`src/rtl/cpu_mem_pkg.sv`:
```
// Shared types and default sizes for the CPU memory-port arbiter.
// The arbiter states and the owner encoding are defined here.
package cpu_mem_pkg;

    localparam int ADDR_W_DEF  = 32;
    localparam int DATA_W_DEF  = 32;
    localparam int TIMEOUT_DEF = 255;

    typedef enum logic [1:0] {
        IDLE   = 2'd0,
        I_WAIT = 2'd1,
        D_WAIT = 2'd2,
        RESP   = 2'd3
    } arb_state_e;

    typedef enum logic {
        OWNER_I = 1'b0,
        OWNER_D = 1'b1
    } owner_e;

endpackage

```
`src/rtl/mem_watchdog.sv`:
```
// Wait-cycle counter for the memory handshake.
// Asserts expired in the TIMEOUT-th enabled cycle that follows a clear.
module mem_watchdog #(
    parameter int TIMEOUT = 255
) (
    input  logic clk,
    input  logic reset,
    input  logic clear_i,
    input  logic enable_i,
    output logic expired_o
);

    localparam int CW = $clog2(TIMEOUT + 1);

    logic [CW-1:0] count_q, count_d;

    always_comb begin
        count_d = count_q;
        if (clear_i) begin
            count_d = '0;
        end else if (enable_i) begin
            count_d = count_q + CW'(1);
        end
    end

    // NOTE: clocked state uses non-blocking assignments so every flop samples pre-edge values.
    always_ff @(posedge clk) begin
        if (reset) begin
            count_q <= '0;
        end else begin
            count_q <= count_d;
        end
    end

    // The current cycle is the TIMEOUT-th wait cycle when TIMEOUT-1 cycles have already been counted.
    assign expired_o = enable_i && (count_q == CW'(TIMEOUT - 1));

endmodule

```
`src/rtl/mem_port_arbiter.sv`:
```
// Arbitrates the fetch and data ports onto one variable-latency memory.
// Data requests take priority over fetch requests. A watchdog forces completion when the memory does not acknowledge.
module mem_port_arbiter
    import cpu_mem_pkg::*;
#(
    parameter int ADDR_W  = ADDR_W_DEF,
    parameter int DATA_W  = DATA_W_DEF,
    parameter int TIMEOUT = TIMEOUT_DEF
) (
    input  logic              clk,
    input  logic              reset,
    input  logic              i_req,
    input  logic [ADDR_W-1:0] i_addr,
    output logic [DATA_W-1:0] i_rdata,
    output logic              i_ready,
    input  logic              d_req,
    input  logic              d_we,
    input  logic [ADDR_W-1:0] d_addr,
    input  logic [DATA_W-1:0] d_wdata,
    output logic [DATA_W-1:0] d_rdata,
    output logic              d_ready,
    output logic              m_req,
    output logic              m_we,
    output logic [ADDR_W-1:0] m_addr,
    output logic [DATA_W-1:0] m_wdata,
    input  logic [DATA_W-1:0] m_rdata,
    input  logic              m_ack,
    output logic              stall_if,
    output logic              stall_mem,
    output logic              err,
    output logic              busy
);

    arb_state_e        state_q, state_d;
    owner_e            owner_q, owner_d;
    logic [ADDR_W-1:0] m_addr_q, m_addr_d;
    logic              m_we_q, m_we_d;
    logic [DATA_W-1:0] m_wdata_q, m_wdata_d;
    logic [DATA_W-1:0] i_rdata_q, i_rdata_d;
    logic [DATA_W-1:0] d_rdata_q, d_rdata_d;
    logic              err_q, err_d;
    logic              in_wait;
    logic              expired;
    logic [DATA_W-1:0] resp_data;

    assign in_wait = (state_q == I_WAIT) || (state_q == D_WAIT);

    mem_watchdog #(.TIMEOUT(TIMEOUT)) u_watchdog (
        .clk       (clk),
        .reset     (reset),
        .clear_i   (!in_wait),
        .enable_i  (in_wait),
        .expired_o (expired)
    );

    // NOTE: every always_comb output gets a default first so no path can infer a latch.
    always_comb begin
        state_d   = state_q;
        owner_d   = owner_q;
        m_addr_d  = m_addr_q;
        m_we_d    = m_we_q;
        m_wdata_d = m_wdata_q;
        i_rdata_d = i_rdata_q;
        d_rdata_d = d_rdata_q;
        err_d     = err_q;
        resp_data = '0;

        unique case (state_q)
            IDLE: begin
                if (d_req) begin
                    m_addr_d  = d_addr;
                    m_we_d    = d_we;
                    m_wdata_d = d_wdata;
                    owner_d   = OWNER_D;
                    state_d   = D_WAIT;
                end else if (i_req) begin
                    m_addr_d = i_addr;
                    m_we_d   = 1'b0;
                    owner_d  = OWNER_I;
                    state_d  = I_WAIT;
                end
            end
            I_WAIT, D_WAIT: begin
                // An acknowledge in the expiry cycle still counts as a normal completion.
                if (m_ack || expired) begin
                    resp_data = (m_ack && !m_we_q) ? m_rdata : '0;
                    err_d     = !m_ack;
                    state_d   = RESP;
                    if (state_q == I_WAIT) begin
                        i_rdata_d = resp_data;
                    end else begin
                        d_rdata_d = resp_data;
                    end
                end
            end
            RESP: begin
                state_d = IDLE;
            end
            default: state_d = IDLE;
        endcase
    end

    always_ff @(posedge clk) begin
        if (reset) begin
            state_q   <= IDLE;
            owner_q   <= OWNER_I;
            m_addr_q  <= '0;
            m_we_q    <= 1'b0;
            m_wdata_q <= '0;
            i_rdata_q <= '0;
            d_rdata_q <= '0;
            err_q     <= 1'b0;
        end else begin
            state_q   <= state_d;
            owner_q   <= owner_d;
            m_addr_q  <= m_addr_d;
            m_we_q    <= m_we_d;
            m_wdata_q <= m_wdata_d;
            i_rdata_q <= i_rdata_d;
            d_rdata_q <= d_rdata_d;
            err_q     <= err_d;
        end
    end

    assign m_req     = in_wait;
    assign m_we      = m_we_q;
    assign m_addr    = m_addr_q;
    assign m_wdata   = m_wdata_q;
    assign i_rdata   = i_rdata_q;
    assign d_rdata   = d_rdata_q;
    assign i_ready   = (state_q == RESP) && (owner_q == OWNER_I);
    assign d_ready   = (state_q == RESP) && (owner_q == OWNER_D);
    assign err       = (state_q == RESP) && err_q;
    assign busy      = (state_q != IDLE);
    assign stall_if  = i_req & ~i_ready;
    assign stall_mem = d_req & ~d_ready;

endmodule

```
`config.mk`:
```
export PLATFORM = asap7
export DESIGN_NAME = mem_port_arbiter
export DESIGN_NICKNAME = d
export VERILOG_FILES = /design/src/rtl/cpu_mem_pkg.sv /design/src/rtl/mem_watchdog.sv /design/src/rtl/mem_port_arbiter.sv
export SDC_FILE = /design/constraint.sdc
export NUM_CORES = 1
export LEC_CHECK = 0
export ABC_AREA = 1
export BUFFER_PORTS_ARGS = -buffer_cell BUFx2_ASAP7_75t_R
export CAP_MARGIN = 10
export CORE_ASPECT_RATIO = 0.6
export CORE_MARGIN = 1.5
export CORE_UTILIZATION = 47
export CORNER = TC
export DETAILED_ROUTE_END_ITERATION = 10
export PLACE_DENSITY = 0.84
export SLEW_MARGIN = 10
export SYNTH_ARGS = -nofsm -noshare
export SYNTH_HDL_FRONTEND = slang
export SYNTH_SLANG_ARGS = --single-unit
```
`constraint.sdc`:
```
# times in ps, capacitances in fF
create_clock -name clk -period 230 [get_ports clk]
set_input_delay 23 -clock clk [delete_from_list [all_inputs] [get_ports clk]]
set_output_delay 23 -clock clk [all_outputs]
set_load 5 [all_outputs]
```
==> reports/metrics.yaml, run 1 <==
cts-root-buf: "BUFx4"
final_cell_mix: "BUFx2, INVx1, DFFHQNx1, OA21x2, AOI21x1"
pre_cts_slack_ps: -17.15
worstPathRequired_ps: 296
avgSynthCellArea_um2: 0.1216
slowest_stage: "DFFHQNx1"
synthXorXnorAreaFrac_pct: 0.1586
nNetsFinal: 1556
drt_iter0_drc: 250
vdd_ir_drop_max_v: 0.007777
post_dp_cell_area_um2: 124.1
ys_types: 23
syn_nets: 966
power.density_nw_per_um2: 19870
io_buffers: 269
clk_latency_ps: 85
routed_via_density: 6.739
dpl.hpwl_um: 1952
wl_um: 3364
p_leak_nw: 156.7
grt_pass1_wl_um: 4957
grt_use_total_pct: 12.23
syn_to_final_growth_pct: 55.80
worstMarginPinSlew_ps: 139.4
holdPathEnd: "state_q[0]$_SDFFE_PP0P_"
arrival_ps: 338
core_um2: 209.2
dieArea_um2: 315.1
cp-end-kind: "flop"
chipHeight_um: 14.36
cts_max_path_buffers: 2
crit_fanout: 6
grt_max_degree: 67
synth_cells: 832
design_area_um2: 157.6
via_count: 10220
ys_warn_count: 1
start_util_pct: 48.34
tns_ps: -3241
drtAntennaViolNets: 0
min-delay-start: "reset"
critPathBufInv: 4
synth_comb_area_leader: "compound AO/OA/AOI/OAI gates"
drt-wirelength-per-cell_um: 2.219
clkTransAtPathRegs_ps: 14
cts_tree: "built"
overflow: 0
rows: 41
slew_headroom_pct: 56.44
synth-simple-area-share_pct: 13.36
insertedDiodeCount: 0
wl_m4_um: 474
wl_m2_um: 1123
status: "finished, violations left"
place_congestion: 0.5607
synth-adder-area-share_pct: 0
hold_class: "in2reg"
firstDrtPassIters: 4
critical_path_class: "reg2reg"
r2r_end: "i_rdata[25]$_SDFFE_PP0P_"
r2r_setup_slack_ps: -43
top_layer: "M5"
die_w_um: 21.94
dr_wl_m3_um: 1574
r2r-start: "u_watchdog.count_q[7]$_SDFF_PP0_"
r2r_cells: 10
setup_viol: 146
post-route-worst-setup-slack_ps: -42.75
critPathLaunchType: "flop"
pin_count: 270
drc: 0
clock_skew_ps: 4.945
rsz0062_at_grt: "yes"
hold_depth: 5
worst_path_dominant_cell_family: "buffers and inverters"
post-route-min-period_ps: 272.8
fmax_mhz: 3666
slowest_delay_ps: 56
htreeDepth: 4
maxSlewViolCount: 0
max_cap_violations: 0
clkSinkCount: 141
final_common_cell: "BUFx2"
hold_viol: 0
fin_crit_sh_pct: 118.6
failed_checks: "setup timing"
ys_seq_area_share_pct: 40.65
syn_area_um2: 101.1
crit_chain: "INVx1 -> NAND2x1 -> NOR2x1 -> NAND2x1 -> INVx1 -> AOI21x1 -> BUFx6f -> BUFx24 -> OAI21x1 -> AOI21x1"
synth_compound_area_share_pct: 32.00
drive_gt1_share_pct: 59.62
cts_buffers: 17
grt_pass1_vias: 9529
yosys_register_bits: 141
==> cells in the mapped netlist <==
library cell | number | area, um2
AND3x1 | 8 | 0.6998
INVx1 | 179 | 7.829
INVx2 | 3 | 0.1750
BUFx3 | 1 | 0.08748
NOR2x1 | 12 | 1.050
BUFx2 | 58 | 4.228
NAND3x1 | 3 | 0.4811
BUFx6f | 1 | 0.1458
NAND2x1 | 8 | 0.6998
OAI21x1 | 64 | 7.465
OA21x2 | 131 | 13.37
AOI21x1 | 69 | 8.048
NAND2x2 | 5 | 0.7290
BUFx12f | 4 | 1.050
OR3x1 | 3 | 0.2624
AO21x1 | 36 | 3.149
OR4x1 | 64 | 6.532
XNOR2x2 | 1 | 0.1604
AOI221x1 | 1 | 0.2041
AND2x2 | 35 | 3.062
AO22x1 | 1 | 0.1312
DFFHQNx1 | 141 | 41.12
BUFx5 | 4 | 0.4666
==> cells by family after synthesis <==
logic type	count (synthesis)
AO/OA/AOI/OAI	302
XOR/XNOR	1
buffers and inverters	250
flip-flops	141
AND/OR/NAND/NOR	138
==> state kept, by name (all words and copies together) (netlist names) <==
register            count
err_q                   1
u_watchdog.count_q      8
m_addr                 32
i_rdata                32
m_we                    1
state_q                 2
m_wdata                32
owner_q                 1
d_rdata                32
==> through the flow <==
stage	total power [mW]	std cells	util, %	hold slack (ps)
2_1_floorplan	1.828	832	-	27.02
3_3_place_gp	2.133	1171	59.30	43.26
3_5_place_dp	2.140	1171	59.30	43.40
4_1_cts	3.050	1480	73.39	-6.507
5_1_grt	3.205	1516	75.32	0.3433
6_report	3.131	1516	75.32	4.546
==> area by class of cell <==
cell class                      instances  area, um2
Timing Repair Buffer                  639      54.41
Sequential cell                       141      41.12
Clock inverter                          2     0.1750
Tap cell                               82      2.391
Inverter                              182      8.223
Multi-Input combinational cell        441      46.28
Clock buffer                           29      4.986
Fill cell                             863      51.64
==> worst register-to-register path, stage by stage (launching register included) <==
cell and delay [ps]:
DFFHQNx1 56, INVx1 17, NAND2x1 17, NOR2x1 16, NAND2x1 18, INVx1 12
AOI21x1 22, BUFx6f 33, BUFx24 32, OAI21x1 17, AOI21x1 14
==> power by group <==
group	internal, mW	switching (mW)	leakage, nW
registers	0.933	0.0364	31.5
logic	0.682	0.760	118
clock network	0.432	0.288	7.35
total	2.05	1.08	157
==> per-layer routing <==
layer / global-route usage [%] / vias to the layer above
M1: - / 3883
M2: 25.01 / 5205
M3: 24.40 / 917
M4: 5.889 / 211
M5: 4.605 / 0
M6: 0 / 0
M7: 0 / -
==> worst max path at each step <==
stage               depth (start not counted)                             start  slack (ps)                        to
floorplan                                   8           state_q[1]$_SDFFE_PP0P_         -28  d_rdata[22]$_SDFFE_PP0P_
global placement                            8  u_watchdog.count_q[0]$_SDFF_PP0_         -15  i_rdata[24]$_SDFFE_PP0P_
detailed placement                          8  u_watchdog.count_q[0]$_SDFF_PP0_         -17  d_rdata[28]$_SDFFE_PP0P_
CTS                                         5           state_q[1]$_SDFFE_PP0P_         -44                  stall_if
global route                                6           state_q[1]$_SDFFE_PP0P_         -54                 stall_mem
finish                                     10  u_watchdog.count_q[7]$_SDFF_PP0_         -43  i_rdata[25]$_SDFFE_PP0P_
==> what timing repair did <==
action                     in CTS  in global routing
pin swaps                     148                 46
setup endpoints to repair      99                148
resized for setup              77                 21
gates cloned                   16                  7
hold endpoints to repair      136                 18
hold buffers                  247                 18
setup buffers                  18                 11
(Power assumes the default switching activity.)
==> run 2: changes to the inputs <==
Settings changed: SETUP_SLACK_MARGIN set to 15.0.
==> run 2 against run 1 <==
  * The flow still finishes with violations (setup timing)
  * Non-clock buffer count grew 13
  * Hold slack gained 0.43 ps
  * Global-route usage grew 0.51 points
  * Wire length grew 6.6%
  * Critical path depth grew 1
  * Final area grew 2.6%
  * Via count grew 3.9%
  * Core utilization grew 2.0 points
  * Largest power group unchanged
==> reports/metrics.yaml, run 2 (synthesis gave the netlist of run 1 again) <==
crit_chain: "BUFx3 -> BUFx6f -> NAND2x2 -> NAND2x2 -> BUFx3 -> AOI21x1 -> BUFx6f -> BUFx6f -> BUFx12f -> OAI21x1 -> AOI21x1"  # was INVx1 -> NAND2x1 -> NOR2x1 -> NAND2x1 -> INVx1 -> AOI21x1 -> BUFx6f -> BUFx24 -> OAI21x1 -> AOI21x1
slowest_delay_ps: 58  # was 56 ps
critPathLaunchType: "flop"  # unchanged
nNetsFinal: 1570  # was 1556
cts-root-buf: "BUFx4"  # unchanged
drive_gt1_share_pct: 60.98  # was 59.62%
drc: 0  # unchanged
clock_skew_ps: 5.042  # was 4.945 ps
max_cap_violations: 0  # unchanged
slowest_stage: "DFFHQNx1"  # unchanged
hold_depth: 4  # was 5
post-route-min-period_ps: 284.7  # was 272.8 ps
path_common_cell: "BUFx6f"
dieArea_um2: 315.1  # unchanged
htreeDepth: 4  # unchanged
firstDrtPassIters: 4  # unchanged
status: "finished, violations left"  # unchanged
grt_max_degree: 67  # unchanged
vdd_ir_drop_max_v: 0.007403  # was 0.007777 V
finalNonFillerCells: 1530  # was 1516
p_leak_nw: 167.5  # was 156.7 nW
combPwrFrac_pct: 47.9  # was 46.1%
hold_viol: 0  # unchanged
placedCellCount: 1169  # was 1171
wl_um: 3586  # was 3364 um
chipHeight_um: 14.36  # unchanged
power.density_nw_per_um2: 20180  # was 19870 nW/um2
cts_max_path_buffers: 2  # unchanged
wl_m4_um: 480  # was 474 um
dr_wl_m3_um: 1697  # was 1574 um
slew_headroom_pct: 54.21  # was 56.44%
hold_ws_ps: 4.971  # was 4.546 ps
routed_via_density: 6.935  # was 6.739
final_cell_mix: "BUFx2, INVx1, DFFHQNx1, OA21x2, BUFx3"  # was BUFx2, INVx1, DFFHQNx1, OA21x2, AOI21x1
core_um2: 209.2  # unchanged
start_util_pct: 48.34  # unchanged
hold_class: "in2reg"  # unchanged
clock_power_share_pct: 22.3  # was 23.0%
power.sequential.fraction_pct: 29.8  # was 31.0%
io_buffers: 269  # unchanged
insertedDiodeCount: 0  # unchanged
rsz0062_at_grt: "yes"  # unchanged
place_congestion: 0.5638  # was 0.5607
critical_path_class: "reg2reg"  # unchanged
final_util_pct: 77.31  # was 75.32%
pin_count: 270  # unchanged
clk_latency_ps: 85  # about the same
dpl.hpwl_um: 2042  # was 1952 um
failed_checks: "setup timing"  # unchanged
drt-wirelength-per-cell_um: 2.344  # was 2.219 um
clkSinkCount: 141  # unchanged
via_count: 10610  # was 10220
grt_pass1_wl_um: 5160  # was 4957 um
grt_pass1_vias: 9803  # was 9529
drt_iter0_drc: 228  # was 250
crit_fanout: 7  # was 6
worstMarginPinSlew_ps: 146.5  # was 139.4 ps
wl_m2_um: 1188  # was 1123 um
fmax_mhz: 3512  # was 3666 MHz
grt_use_total_pct: 12.74  # was 12.23%
arrival_ps: 351  # was 338 ps
maxSlewViolCount: 0  # unchanged
overflow: 0  # unchanged
p_sw_mw: 1.140  # was 1.084 mW
clkTransAtPathRegs_ps: 15  # was 14 ps
r2r_cells: 11  # was 10
cts_tree: "built"  # unchanged
setup_viol: 148  # was 146
final_common_cell: "BUFx2"  # unchanged
p_int_mw: 2.124  # was 2.048 mW
cp-end-kind: "flop"  # unchanged
sw_frac_of_total_pct: 34.92  # was 34.60%
cts_buffers: 17  # unchanged
rows: 41  # unchanged
die_w_um: 21.94  # unchanged
post-route-worst-setup-slack_ps: -54.72  # was -42.75 ps
drtAntennaViolNets: 0  # unchanged
fin_crit_sh_pct: 123.8  # was 118.6%
syn_to_final_growth_pct: 59.93  # was 55.80%
worstPathRequired_ps: 297  # was 296 ps
[run 2: cell type report]
type	count	area [um2]
clock inverters	6	0.5395
flip-flops and latches	141	41.12
well taps	82	2.391
repair inverters	1	0.1021
inverters	182	8.325
fillers	771	47.47
clock buffers	25	4.709
repair buffers	652	57.98
multi-input cells	441	46.58
[run 2: final timing paths]
kind	from	end	slack, ps
worst min-delay path	reset	state_q[1]$_SDFFE_PP0P_	5
worst max-delay path	state_q[0]$_SDFFE_PP0P_	d_rdata[20]$_SDFFE_PP0P_	-55
worst max register to register	state_q[0]$_SDFFE_PP0P_	d_rdata[20]$_SDFFE_PP0P_	-55
worst min register to register	err_q$_SDFFE_PP0P_	err_q$_SDFFE_PP0P_	61
[run 2: critical path: cells and delay by family (launching register included)]
family / cells / cell delay [ps]
and+or+nand+nor: 2 / 27
DFF: 1 / 58
buffers and inverters: 6 / 133
AOI/OAI and AO/OA: 3 / 43
[run 2: power groups by stage]
stage | combinational, mW | sequential [mW] | clock, mW
global route | 1.61 | 0.976 | 0.755
finish | 1.56 | 0.973 | 0.727
global placement | 1.14 | 0.992 | 0
detailed placement | 1.15 | 0.994 | 0
CTS | 1.41 | 0.969 | 0.726
floorplan | 0.851 | 0.994 | 0
[run 2: routing by layer]
layer  up-vias  track usage (%)  part of all wire (%)
M7           -                0                     0
M6           2                0                     0
M5           2            4.951                   6.1
M4         246            5.643                    13
M3         964            25.16                    47
M2        5485            26.63                    33
M1        3911                -                     -
[run 2: repair_timing]
item | 4_1_cts | 5_1_grt
pin swaps | 74 | 91
setup endpoints to repair | 140 | 198
hold endpoints to repair | 140 | 15
cloned | 16 | 2
hold buffers | 249 | 15
gates resized for setup | 92 | 105
setup buffers | 27 | 25
[run 2: metrics by stage]
stage / instance area [um2] / setup TNS (ps) / power, mW / worst slack, ps
3_5_place_dp: 123.6 / -1366 / 2.140 / -23.10
5_1_grt: 161.8 / -6895 / 3.340 / -59.99
3_3_place_gp: 123.6 / -1094 / 2.132 / -18.70
4_1_cts: 154.9 / -3688 / 3.108 / -41.86
6_report: 161.8 / -6101 / 3.263 / -54.72
2_1_floorplan: 101.8 / -1645 / 1.844 / -27.59
==> run 3: changes to the inputs <==
Settings changed: BUFFER_PORTS_ARGS -buffer_cell BUFx2_ASAP7_75t_R to not set, CORE_UTILIZATION 47 to 53, DONT_BUFFER_PORTS set to 1, PLACE_DENSITY 0.84 to 0.78.
==> run 3 against run 2 <==
  * The flow still finishes with violations (setup timing)
  * Worst setup slack improved by 8.2 ps
  * Wire length decreased by 1.5%
  * Hold slack improved by 0.39 ps
==> reports/metrics.yaml, run 3 (synthesis gave the netlist of run 1 again) <==
power.density_nw_per_um2: 21150  # was 20180 nW/um2
insertedDiodeCount: 0  # unchanged
routed_via_density: 7.173  # was 6.935
fin_crit_sh_pct: 120.2  # was 123.8%
tns_ps: -5217  # was -6101 ps
clkSinkCount: 141  # unchanged
rows: 39  # was 41
drc: 0  # unchanged
r2r_setup_slack_ps: -47  # was -55 ps
maxSlewViolCount: 0  # unchanged
clkTransAtPathRegs_ps: 17  # was 15 ps
p_leak_nw: 149.4  # was 167.5 nW
critical_path_class: "reg2reg"  # unchanged
drive_gt1_share_pct: 55.62  # was 60.98%
critPathLaunchType: "flop"  # unchanged
grt_pass1_vias: 8073  # was 9803
core_um2: 187.6  # was 209.2 um2
worstMarginPinSlew_ps: 239.1  # was 146.5 ps
dpl.hpwl_um: 1797  # was 2042 um
cts-root-buf: "BUFx4"  # unchanged
via_count: 9884  # was 10610
start_util_pct: 53.90  # was 48.34%
chipHeight_um: 13.70  # was 14.36 um
hold_depth: 6  # was 4
cts_max_path_buffers: 2  # unchanged
wl_um: 3532  # was 3586 um
post-route-min-period_ps: 276.5  # was 284.7 ps
r2r_end: "d_rdata[6]$_SDFFE_PP0P_"  # was d_rdata[20]$_SDFFE_PP0P_
overflow: 0  # unchanged
failed_checks: "setup timing"  # unchanged
drtAntennaViolNets: 0  # unchanged
grt_use_total_pct: 12.30  # was 12.74%
io_buffers: 0  # was 269
fmax_mhz: 3616  # was 3512 MHz
rsz0062_at_grt: "yes"  # unchanged
die_w_um: 20.83  # was 21.94 um
cts_buffers: 17  # unchanged
clock_skew_ps: 7.766  # was 5.042 ps
placedCellCount: 899  # was 1169
status: "finished, violations left"  # unchanged
hold_viol: 0  # unchanged
slew_headroom_pct: 25.29  # was 54.21%
place_congestion: 0.5700  # was 0.5638
grt_pass1_wl_um: 4450  # was 5160 um
post-route-worst-setup-slack_ps: -46.54  # was -54.72 ps
drt-wirelength-per-cell_um: 2.563  # was 2.344 um
dieArea_um2: 285.4  # was 315.1 um2
crit_fanout: 7  # unchanged
final_common_cell: "BUFx2"  # unchanged
drt_iter0_drc: 201  # was 228
syn_to_final_growth_pct: 48.38  # was 59.93%
holdPathEnd: "d_rdata[27]$_SDFFE_PP0P_"  # was state_q[1]$_SDFFE_PP0P_
cts_tree: "built"  # unchanged
r2r-start: "u_watchdog.count_q[6]$_SDFF_PP0_"  # was state_q[0]$_SDFFE_PP0P_
clk_latency_ps: 87  # was 85 ps
r2r_cells: 11  # unchanged
htreeDepth: 4  # unchanged
firstDrtPassIters: 5  # was 4
grt_max_degree: 70  # was 67
nNetsFinal: 1421  # was 1570
worstPathRequired_ps: 292  # was 297 ps
max_cap_violations: 0  # unchanged
pin_count: 270  # unchanged
min-delay-start: "m_rdata[27]"  # was reset
setup_viol: 147  # was 148
arrival_ps: 339  # was 351 ps
pre_cts_slack_ps: -14.83  # was -23.10 ps
finalNonFillerCells: 1378  # was 1530
hold_class: "in2reg"  # unchanged
cp-end-kind: "flop"  # unchanged
vdd_ir_drop_max_v: 0.007566  # was 0.007403 V
final_cell_mix: "BUFx2, INVx1, DFFHQNx1, OA21x2, AOI21x1"  # was BUFx2, INVx1, DFFHQNx1, OA21x2, BUFx3
## run 3: cell count changes in the layout (fill, tap and decap cells not counted), moves of 2 or more
cell	before	now
BUFx2	475	375
NOR2x2	5	3
BUFx6f	48	45
BUFx10	18	23
BUFx4f	7	4
BUFx3	97	50
NOR2x1	7	9
INVx2	14	5
INVx1	164	173
INVx5	4	1
## run 3: layout make-up
| type | count | area (um2) |
|---|---|---|
| multi-input cells | 441 | 46.41 |
| clock inverters | 5 | 0.4374 |
| well taps | 78 | 2.274 |
| flip-flops and latches | 141 | 41.12 |
| repair buffers | 504 | 46.52 |
| inverters | 182 | 8.209 |
| fillers | 652 | 37.57 |
| clock buffers | 27 | 5.103 |
## run 3: through the flow
step	area (um2)	hold slack, ps	utilization [%]	total power [mW]
floorplan	101.8	27.02	-	1.844
global placement	103.9	28.38	55.39	1.961
detailed placement	103.9	28.37	55.39	1.966
CTS	135.1	-41.25	71.99	3.058
global route	150.1	2.972	79.98	3.241
finish	150.1	5.360	79.98	3.175
## run 3: timing repair
item / in CTS / in global routing
hold buffers: 199 / 176
gates cloned: 25 / 3
endpoints found under the setup margin: 141 / 149
setup buffers: 37 / 9
hold endpoints to repair: 141 / 69
pin swaps: 98 / 62
## run 3: worst max path at each step
stage | slack (ps) | cells past startpoint | endpoint | startpoint
after floorplan | -28 | 8 | d_rdata[22]$_SDFFE_PP0P_ | state_q[1]$_SDFFE_PP0P_
after global placement | -13 | 9 | i_rdata[7]$_SDFFE_PP0P_ | u_watchdog.count_q[1]$_SDFF_PP0_
after detailed placement | -15 | 9 | d_rdata[4]$_SDFFE_PP0P_ | u_watchdog.count_q[1]$_SDFF_PP0_
after CTS | -42 | 6 | stall_mem | state_q[1]$_SDFFE_PP0P_
after global routing | -56 | 6 | stall_mem | state_q[1]$_SDFFE_PP0P_
final | -47 | 11 | d_rdata[6]$_SDFFE_PP0P_ | u_watchdog.count_q[6]$_SDFF_PP0_
## run 3: report_power, final
| group | internal, mW | switching, mW |
|---|---|---|
| Sequential | 0.932 | 0.0400 |
| Combinational | 0.672 | 0.766 |
| Clock | 0.461 | 0.302 |
## run 3: per-layer routing
layer  global-route usage, %  wire [um]  part of all wire, %
M2                     26.15       1104                   31
M3                     22.48       1654                   47
M4                     6.862        523                   15
M5                     5.308        244                  6.9
M6                         0          3                0.085
M7                         0          1                0.028
## run 3: worst max-delay path, cell delays in order (launching register included)
cell	delay [ps]
DFFHQNx1	57
INVx1	17
NAND2x1	17
NOR2x1	16
NAND2x1	18
INVx1	13
AOI21x1	15
BUFx6f	28
BUFx12f	23
BUFx12f	18
OAI21x1	12
AOI21x1	14
